File: config.mk
export PLATFORM = ihp-sg13g2
export DESIGN_NAME = modexp_seq_controller
export DESIGN_NICKNAME = d
export VERILOG_FILES = /design/src/rtl/modexp_seq_controller.sv
export SDC_FILE = /design/constraint.sdc
export NUM_CORES = 1
export LEC_CHECK = 0
export BUFFER_PORTS_ARGS = -buffer_cell sg13g2_buf_2
export CORE_MARGIN = 22
export CORE_UTILIZATION = 55
export CTS_CLUSTER_SIZE = 8
export DETAILED_ROUTE_END_ITERATION = 12
export PLACE_DENSITY = 0.77
export SYNTH_ARGS = -nofsm -noshare
export SYNTH_HDL_FRONTEND = slang
export SYNTH_SLANG_ARGS = --single-unit
File: constraint.sdc
create_clock -name clk -period 1.6 [get_ports clk]
set_input_delay 0.16 -clock clk [delete_from_list [all_inputs] [get_ports clk]]
set_output_delay 0.16 -clock clk [all_outputs]
set_load 0.05 [all_outputs]
File: src/rtl/modexp_seq_controller.sv
// Sequencing FSM for the modular-exponentiation datapath: right-to-left
// square-and-multiply over EXP_WIDTH exponent bits, with key-load gating.
module modexp_seq_controller #(
    parameter int EXP_WIDTH = 16,
    parameter int IDX_W     = $clog2(EXP_WIDTH)
) (
    input  logic                 clk,
    input  logic                 rst,
    input  logic [2:0]           input_data_type,
    input  logic [EXP_WIDTH-1:0] e_in,
    input  logic                 init_done,
    input  logic                 mul_ready,
    input  logic                 mod_ready,
    output logic                 initialize,
    output logic                 en_multiply,
    output logic                 mul_sel,
    output logic                 en_modulo,
    output logic                 update_e,
    output logic                 update_n,
    output logic                 busy,
    output logic                 done,
    output logic                 err,
    output logic [IDX_W-1:0]     bit_idx
);

    localparam logic [2:0] TYPE_DATA = 3'd1;
    localparam logic [2:0] TYPE_E    = 3'd2;
    localparam logic [2:0] TYPE_N    = 3'd3;

    typedef enum logic [3:0] {
        S_IDLE,
        S_INIT,
        S_SCAN,
        S_MUL_REQ,
        S_MUL_WAIT,
        S_MOD_REQ,
        S_MOD_WAIT,
        S_DONE,
        S_UPD_E,
        S_UPD_N
    } state_t;

    state_t                 state;
    logic [EXP_WIDTH-1:0]   e_reg;
    logic [EXP_WIDTH-1:0]   ework;
    logic                   e_valid;
    logic                   n_valid;
    logic                   phase;

    // phase 0 = result*base, 1 = base*base; held through the modulo step
    assign mul_sel = phase;

    always_ff @(posedge clk or posedge rst) begin
        if (rst) begin
            state       <= S_IDLE;
            e_reg       <= '0;
            ework       <= '0;
            e_valid     <= 1'b0;
            n_valid     <= 1'b0;
            phase       <= 1'b0;
            bit_idx     <= '0;
            initialize  <= 1'b0;
            en_multiply <= 1'b0;
            en_modulo   <= 1'b0;
            update_e    <= 1'b0;
            update_n    <= 1'b0;
            busy        <= 1'b0;
            done        <= 1'b0;
            err         <= 1'b0;
        end else begin
            en_multiply <= 1'b0;
            en_modulo   <= 1'b0;
            update_e    <= 1'b0;
            update_n    <= 1'b0;
            done        <= 1'b0;
            err         <= 1'b0;

            case (state)
                S_IDLE: begin
                    case (input_data_type)
                        TYPE_E: begin
                            e_reg    <= e_in;
                            e_valid  <= 1'b1;
                            update_e <= 1'b1;
                            busy     <= 1'b1;
                            state    <= S_UPD_E;
                        end
                        TYPE_N: begin
                            n_valid  <= 1'b1;
                            update_n <= 1'b1;
                            busy     <= 1'b1;
                            state    <= S_UPD_N;
                        end
                        TYPE_DATA: begin
                            if (e_valid && n_valid) begin
                                initialize <= 1'b1;
                                busy       <= 1'b1;
                                state      <= S_INIT;
                            end else begin
                                err <= 1'b1;
                            end
                        end
                        default: ;
                    endcase
                end

                S_UPD_E, S_UPD_N: begin
                    busy  <= 1'b0;
                    state <= S_IDLE;
                end

                S_INIT: begin
                    if (init_done) begin
                        initialize <= 1'b0;
                        ework      <= e_reg;
                        bit_idx    <= '0;
                        state      <= S_SCAN;
                    end
                end

                S_SCAN: begin
                    if (ework == '0) begin
                        done  <= 1'b1;
                        state <= S_DONE;
                    end else begin
                        phase       <= ~ework[0];
                        en_multiply <= 1'b1;
                        state       <= S_MUL_REQ;
                    end
                end

                S_MUL_REQ: state <= S_MUL_WAIT;

                S_MUL_WAIT: begin
                    if (mul_ready) begin
                        en_modulo <= 1'b1;
                        state     <= S_MOD_REQ;
                    end
                end

                S_MOD_REQ: state <= S_MOD_WAIT;

                S_MOD_WAIT: begin
                    if (mod_ready) begin
                        if (!phase) begin
                            // Squaring past the top set bit would be wasted work
                            if (ework[EXP_WIDTH-1:1] == '0) begin
                                done  <= 1'b1;
                                state <= S_DONE;
                            end else begin
                                phase       <= 1'b1;
                                en_multiply <= 1'b1;
                                state       <= S_MUL_REQ;
                            end
                        end else begin
                            ework   <= ework >> 1;
                            bit_idx <= bit_idx + IDX_W'(1);
                            state   <= S_SCAN;
                        end
                    end
                end

                S_DONE: begin
                    busy  <= 1'b0;
                    state <= S_IDLE;
                end

                default: begin
                    busy  <= 1'b0;
                    state <= S_IDLE;
                end
            endcase
        end
    end

endmodule

# Word level (Yosys, flattened, before mapping)
# Index checks and enable logic that the tools add are counted.
# Widths: inputs -> output; s select.
[word_totals]
regBits = 51
inputBits = 24
[classes]
n_addsub = 1
n_eq_ne = 19
mux = 46
n_bitwise = 2
reduce_logical = 16
[ops]
columns = ["operator", "n"]
rows = [
  ["$mux 16", 3],
  ["$mux 4", 8],
  ["$pmux 16 s2", 1],
  ["$pmux 4 s7", 1],
  ["$mux 1", 23],
  ["$logic_not 16->1", 1],
  ["$logic_not 15->1", 1],
  ["$ne 2x2->1 const B", 7],
  ["$eq 4x3->1 const B", 3],
  ["$pmux 1 s2", 6],
  ["$pmux 4 s3", 1],
  ["$eq 4x2->1 const B", 2],
  ["$pmux 4 s2", 1],
  ["$reduce_and 4->1", 2],
  ["$eq 3x2->1 const B", 2],
  ["$mux 3", 2],
  ["$ne 3x3->1 const B", 2],
  ["$reduce_and 3->1", 2],
  ["$reduce_bool 2->1", 3],
  ["$reduce_or 6->1", 1],
  ["$reduce_and 5->1", 1],
  ["$add 4x1->4 const B", 1],
  ["$eq 4x1->1 const B", 1],
  ["$logic_not 4->1", 1],
  ["other kinds (6)", 8],
]

# Longest topological paths before layout
# Gate-level depths: netlist of run 1.
[depth]
depth_word = 5
ltp_mapped = 9
mapped_depth_nobuf = 5

# Worst setup path before layout of run 1
# OpenSTA, ideal clock, no wires.
[synth_path]
path_kind = "register to register"
from = "reg state[1]"
to = "reg ework[0]"
setup_ns = 0.118
arrival_ns = 1.186
t_required_ns = 1.482
path_slack_ns = 0.296
path_stages_with_launch = 10
n_path_buf = 4
period_less_slack_ns = 1.304
path_cell_list = "dfrbpq_1 -> buf_8 -> inv_4 -> nor4_2 -> a22oi_1 -> buf_2 -> or2_1 -> buf_4 -> buf_8 -> mux2_1"
[synth_between]
elab_chain_cells = 3
word_cells_on_any_way = 8
[synth_lines]
columns = ["item", "line_no", "source"]
rows = [
  ["start: declaration", "43", "state_t state;"],
  ["start signal: assignment", "55", "state <= S_IDLE;"],
  ["start signal: assignment", "86", "state <= S_UPD_E;"],
  ["start signal: assignment", "92", "state <= S_UPD_N;"],
  ["$eq 4x3->1 or $eq 4x1->1 (tied branches)", "78", "case (state)"],
  ["$ne 2x2->1 (no source line) or $reduce_bool 2->1 (tied branches)", "n/a", ""],
  ["$reduce_and 4->1 (no source line)", "n/a", ""],
  ["end signal: assignment", "115", "ework <= e_reg;"],
  ["end signal: assignment", "156", "ework <= ework >> 1;"],
  ["end: declaration", "45", "logic [EXP_WIDTH-1:0] ework;"],
]
# Parallel ways exist; a longest one is shown, timed or not.
# A chain may end at the register's enable or synchronous reset.

# Worst setup path in the final report of run 1
[layout_path]
from = "reg state[2]"
to = "reg ework[10]"
# The elaborated chain is that of the path after synthesis.

==> run metrics, run 1 <==
slew margin rel.=87.56%; Clk pin slew, worst setup/hold paths=50 ps; WL per Instance=25.62 um; RSZ-0062 raised after global routing=false; total I/O pin count=37; switching part of the total=21.58%; Compound-Gate Fraction of Synth Area=6.589%; setup_tns=0 ps; Initial DRC Count=99; Synth Warn #=1; core area=0.007762 mm^2; Power, Total=3.905 mW; #FFs+latches synth=51; max-fanout violation count=0; xor/xnor share of the synthesized area=0.3296%; synth unique cells=29; Peak VDD IR=4.393 mV; TritonRoute pass-1 iters=4; initial antenna violation count=0; nets@finish=292; Hold Crit Class=primary input to register; CTS Sinks=51; die height=133.5 um; Setup Fix Bufs, Post-CTS=0; WHS=111.1 ps; outcome=complete, no violations; Seq/Total Area, Yosys=56.74%; Clock Skew=4.667 ps; Switch Pwr=0.8427 mW; CTS Hold Bufs=0; Starting Density=56.73%; CP Buf/Inv Count=4; post-cts sizing count=0; Fmax=692.7 MHz; first-pass GRT wire length=11220 um; Tap Count=0; endpoints failing hold=0; die area=0.01782 mm^2; H-tree levels=3; critical path endpoint category=register; placed cell areas=0.004792 mm^2; Startpoint Class=register; grt total ovfl=0; TritonCTS clock tree=built; diodes inserted=0; fin crit share=90.23%; die width=133.5 um; number of global-route vias before repair=1713; Critical Path RT=1710 ps; Finished Layout Cells=271; min cycle time layout=1444 ps; R2R Setup Slk=160 ps; hpwl dp=5318 um; Max stage delay on crit path=270 ps; CTS root buf=buf_4; CP top delay family=buffers and inverters; DR vias=1651; internal power=3.062 mW; Leakage Power=205.8 nW; final setup vio count=0; post-synthesis cell count=206; Setup CP Type=register to register; Clk Latency, worst-skew pair=230 ps; fillers=375; largest net degree at the start of global routing=9; largest family of logic cells by synthesized area=multiplexers; number of buffers created by CTS=9; Vias/cell=6.092; sequential power share=65.9%; CP Cell Sequence=buf_1 > inv_1 > nor4_2 > buf_2 > buf_1 > mux2_1 > mux2_1; Routed Antenna Nets=0; Syn Nets=230; FP Rows=23; CTS Buffer Depth=2; RePlAce Congestion=0.4890; placed cells=257; mux contribution to synthesized area=19.37%; DRC viols=0; final WL=6943 um; port bufs=36; Slew Limit Fails=0; MaxCap Viol Count=0; Syn Area/Cell=21.38 um^2; Power Density=788.9 mW/mm^2; share of cells above drive strength 1=19.56%; Post-Syn Area=0.004404 mm^2; slowest stage cell, crit path=dfrbpq_1; Layout area overhead=12.40%; finished layout cell area=0.004950 mm^2; arrival time worst endpoint=1550 ps; worst-margin pin slew=312.0 ps; post-synthesis simple-gate area fraction=13.02%; GRT Total Usage=5.768%; Comb power frac=21.7%; Crit Path Max Fanout=8; Clk pwr share=12.4%
-- metrics by stage --
| stage | utilization (%) | worst slack, ps |
|---|---|---|
| 2_1_floorplan | - | 296.1 |
| 3_3_place_gp | 61.73 | 215.9 |
| 3_5_place_dp | 61.73 | 169.4 |
| 4_1_cts | 63.77 | 151.5 |
| 5_1_grt | 63.77 | 72.05 |
| 6_report | 63.77 | 156.4 |
-- cells in the final DEF, fill, tap and decap left out, drive strengths merged, types with 6 or more instances in the layout --
cell type  synthesis  routed
nor3               6       6
nor2               7       7
inv                6      11
nor4               8       8
dfrbpq            51      51
nand2             10      10
mux2              47      47
o21ai             10      10
nand3              8       8
buf               11      71
a21oi             10      10
-- cell families after synthesis --
| kind of cell | Yosys count |
|---|---|
| AOI/OAI and AO/OA | 29 |
| DFF | 51 |
| xor gates and xnor gates | 1 |
| and+or+nand+nor | 61 |
| buffers and inverters | 17 |
| muxes | 47 |
-- Yosys cell counts (all sizes together) --
cell    instances  area share [%]
dfrbpq         51              57
mux2           47              19
buf            11             3.1
a21oi          10             2.1
nand2          10             1.6
o21ai          10             2.1
nand3           8             1.6
nor4            8             2.2
nor2            7             1.2
inv             6            0.87
nor3            6             1.2
nand2b          5             1.0
or2             5             1.0
a21o            4             1.2
a22oi           4            0.99
and2            3            0.62
nor2b           3            0.62
nand3b          2            0.58
or3             2            0.58
a221oi          1            0.33
nand4           1            0.25
or4             1            0.33
xor2            1            0.33
-- layout make-up --
| class | instances | area, um^2 | area share [%] |
|---|---|---|---|
| flip-flops and latches | 51 | 2498 | 50.48 |
| multi-input cells | 138 | 1731 | 34.97 |
| repair buffers | 62 | 524.4 | 10.59 |
| clock buffers | 9 | 130.6 | 2.639 |
| inverters | 6 | 38.10 | 0.7698 |
| clock inverters | 5 | 27.22 | 0.5499 |
-- power groups by stage --
stage | combinational [mW] | clock [mW] | sequential (mW)
after global routing | 0.922 | 0.543 | 2.62
after CTS | 0.849 | 0.502 | 2.58
after global placement | 0.817 | 0 | 2.59
after floorplan | 0.685 | 0 | 2.57
after detailed placement | 0.846 | 0 | 2.61
final | 0.848 | 0.483 | 2.57
-- worst paths after layout --
kind | start | endpoint | cells after the start
max in group asynchronous | rst | ework[12] | 4
min in group asynchronous | rst | bit_idx[3] | 2
min reg2reg | busy | busy | 2
max | state[2] | ework[10] | 7
max reg2reg | state[2] | ework[10] | 7
min | mul_ready | en_modulo | 3
-- worst register-to-register path: stages, from the launching register on --
cell and delay [ps]:
dfrbpq_1 270, buf_1 130, inv_1 50, nor4_2 130, buf_2 170, buf_1 240, mux2_1 220, mux2_1 120
-- layer usage --
metal   track usage, %  routed length, um  vias up
Metal1               -                  -      906
Metal2           15.46               3798      724
Metal3           8.510               3036       21
Metal4               0                109        0
Metal5               0                  0        -
Note: power is estimated with default switching activity, not from simulation.
==> inputs of run 2 (changes only) <==
Settings changed: ABC_AREA set to 1, SLEW_MARGIN set to 40.
==> run 2 against run 1 <==
Against the previous run:
- routed wire length fell by 2.2%
- critical endpoint is now ework[7]
- maximum frequency increased by 12%
- worst setup slack improved by 150 ps
- critical path depth increased by 1
==> run metrics, run 2 <==
outcome=complete, no violations (unchanged); Initial DRC Count=54 (was 99); Crit Path Max Fanout=8 (unchanged); Synth area leader=dfrbpq_1 (unchanged); Synth Warn #=1 (unchanged); total I/O pin count=37 (unchanged); final WL=6788 um (was 6943 um); slew margin rel.=90.42% (was 87.56%); Clock Skew=2.982 ps (was 4.667 ps); number of global-route vias before repair=1949 (was 1713); Hold Startpoint=mul_ready (unchanged); GRT Total Usage=5.671% (was 5.768%); Post-Syn Area=0.004434 mm^2 (was 0.004404 mm^2); critical path endpoint category=register (unchanged); Leakage Power=196.0 nW (was 205.8 nW); Power Density=836.5 mW/mm^2 (was 788.9 mW/mm^2); Syn Nets=312 (was 230); hold-critical path depth=3 (unchanged); Setup Fix Bufs, Post-CTS=0 (unchanged); Synth top cells by count=nand2_1 (68), dfrbpq_1 (51), o21ai_1 (37) (was dfrbpq_1 (51), mux2_1 (47), a21oi_1 (10), nand2_1 (10), o21ai_1 (10)); Critical Path RT=1700 ps (was 1710 ps); final setup vio count=0 (unchanged); largest net degree at the start of global routing=9 (unchanged); min cycle time layout=1292 ps (was 1444 ps); DR vias=1868 (was 1651); Reg2Reg Depth=8 (was 7); Vias/cell=5.292 (was 6.092); hpwl dp=5416 um (was 5318 um); Finished Layout Cells=353 (was 271); fillers=407 (was 375); port bufs=36 (unchanged); die width=133.8 um (was 133.5 um); CTS Buffer Depth=2 (unchanged); post-synth top area share=56.34% (was 56.74%); commonest non-fill, non-tap cell in the layout=nand2_1 (was dfrbpq_1); R2R Path End=ework[7] (was ework[10]); die height=133.8 um (was 133.5 um); #FFs+latches synth=51 (unchanged); Layout area overhead=12.64% (was 12.40%); nets@finish=374 (was 292); most frequent cell after synthesis=nand2_1 (was dfrbpq_1); Setup CP Type=register to register (unchanged); arrival time worst endpoint=1390 ps (was 1550 ps); CTS root buf=buf_4 (unchanged); Seq/Total Area, Yosys=56.34% (was 56.74%); Routed Antenna Nets=0 (unchanged); Tap Count=0 (unchanged); diodes inserted=0 (unchanged); Clk Latency, worst-skew pair=230 ps (about the same); Peak VDD IR=10.15 mV (was 4.393 mV); Slew Limit Fails=0 (unchanged); Hold Crit Class=primary input to register (unchanged); RSZ-0062 raised after global routing=false (unchanged); Fmax=774.0 MHz (was 692.7 MHz); grt total ovfl=0 (unchanged); share of cells above drive strength 1=14.45% (was 19.56%); fin crit share=80.75% (was 90.23%); Synth Flop Type=dfrbpq_1 (unchanged); post-synthesis cell count=288 (was 206); most frequent cells in the layout=nand2_1 (68), dfrbpq_1 (51), o21ai_1 (37), buf_2 (36), nor2_1 (34) (was dfrbpq_1 (51), mux2_1 (47), buf_2 (41), buf_1 (21)); R2R Setup Slk=310 ps (was 160 ps); CTS Sinks=51 (unchanged); initial antenna violation count=0 (unchanged); FP Rows=23 (unchanged); Worst Hold End=en_modulo (unchanged); Syn Area/Cell=15.40 um^2 (was 21.38 um^2); number of buffers created by CTS=9 (unchanged); CP Cell Sequence=inv_1 > nor2_2 > nand2_2 > inv_4 > a21oi_1 > nand2b_1 > buf_1 > o21ai_1 (was buf_1 > inv_1 > nor4_2 > buf_2 > buf_1 > mux2_1 > mux2_1); pre-CTS setup slack=323.7 ps (was 169.4 ps); Clk pin slew, worst setup/hold paths=50 ps (about the same); placed cells=339 (was 257); H-tree levels=3 (unchanged); RePlAce Congestion=0.4813 (was 0.4890); TritonCTS clock tree=built (unchanged); Max stage delay on crit path=200 ps (was 270 ps); worst-margin pin slew=240.2 ps (was 312.0 ps); first-pass GRT wire length=11340 um (was 11220 um); Starting Density=57.13% (was 56.73%); max-fanout violation count=0 (unchanged); slowest stage cell, crit path=dfrbpq_1 (unchanged); endpoints failing hold=0 (unchanged); DRC viols=0 (unchanged); WL per Instance=19.23 um (was 25.62 um); synth unique cells=22 (was 29); core area=0.007762 mm^2 (unchanged); ranking of synthesized cells by area=dfrbpq_1 (56%), nand2_1 (11%), o21ai_1 (7.6%) (was dfrbpq_1 (57%), mux2_1 (19%), a21oi_1 (2.1%)); die area=0.01790 mm^2 (was 0.01782 mm^2); Startpoint Class=register (unchanged); TritonRoute pass-1 iters=4 (unchanged); MaxCap Viol Count=0 (unchanged); setup_tns=0 ps (unchanged); CTS Hold Bufs=0 (unchanged); RR Startpoint=state[1] (was state[2]); PnR worst setup slack=308.1 ps (was 156.4 ps); post-cts sizing count=0 (unchanged)
[run 2: worst max path at each step]
stage	startpoint	to	slack (ps)	depth (start not counted)
after global placement	state[2]	bit_idx[1]	370	7
final	state[1]	ework[7]	310	8
after detailed placement	state[2]	bit_idx[3]	320	7
after floorplan	rst	bit_idx[0]	340	1
after CTS	state[2]	ework[7]	300	7
after global routing	state[2]	ework[9]	140	8
[run 2: cell type report]
class | instances | area (um^2) | area share (%)
flip-flops and latches | 51 | 2498 | 50.02
repair buffers | 62 | 515.3 | 10.32
inverters | 28 | 157.9 | 3.160
clock buffers | 9 | 130.6 | 2.615
clock inverters | 5 | 27.22 | 0.5449
multi-input cells | 198 | 1666 | 33.35
[run 2: logic make-up after synthesis]
kind of cell | Yosys count | synth area share [%]
simple gates | 140 | 24.75
xor+xnor | 1 | 0.3273
buf+inv | 39 | 6.097
mux | 4 | 1.637
compound gates | 53 | 10.84
flops | 51 | 56.34
[run 2: metrics by stage]
step	util [%]	instance area [um^2]	hold slack, ps	power [mW]
final	64.35	4995	95.52	4.178
after global routing	64.35	4995	72.68	4.422
after CTS	64.35	4995	82.93	4.207
after detailed placement	62.32	4837	282.9	3.725
after global placement	62.32	4837	276.7	3.694
after floorplan	-	4434	257.0	3.460
[run 2: routing by layer]
| layer | vias up | wire [um] | global-route usage, % |
|---|---|---|---|
| Metal5 | - | 0 | 0 |
| Metal3 | 21 | 2876 | 8.521 |
| Metal2 | 764 | 3809 | 14.99 |
| Metal1 | 1083 | - | - |
| Metal4 | 0 | 102 | 0 |
[run 2: where the power goes]
part | internal, mW | switching [mW] | total [mW]
Sequential | 2.41 | 0.177 | 2.59
Clock | 0.217 | 0.266 | 0.482
Combinational | 0.431 | 0.675 | 1.11
Total | 3.06 | 1.12 | 4.18
[run 2: worst max-delay path, delay by kind of cell (launching register included)]
kind / cells / cell delay, ps
DFF: 1 / 200
AOI/OAI and AO/OA: 2 / 190
buffers and inverters: 3 / 340
and+or+nand+nor: 3 / 420
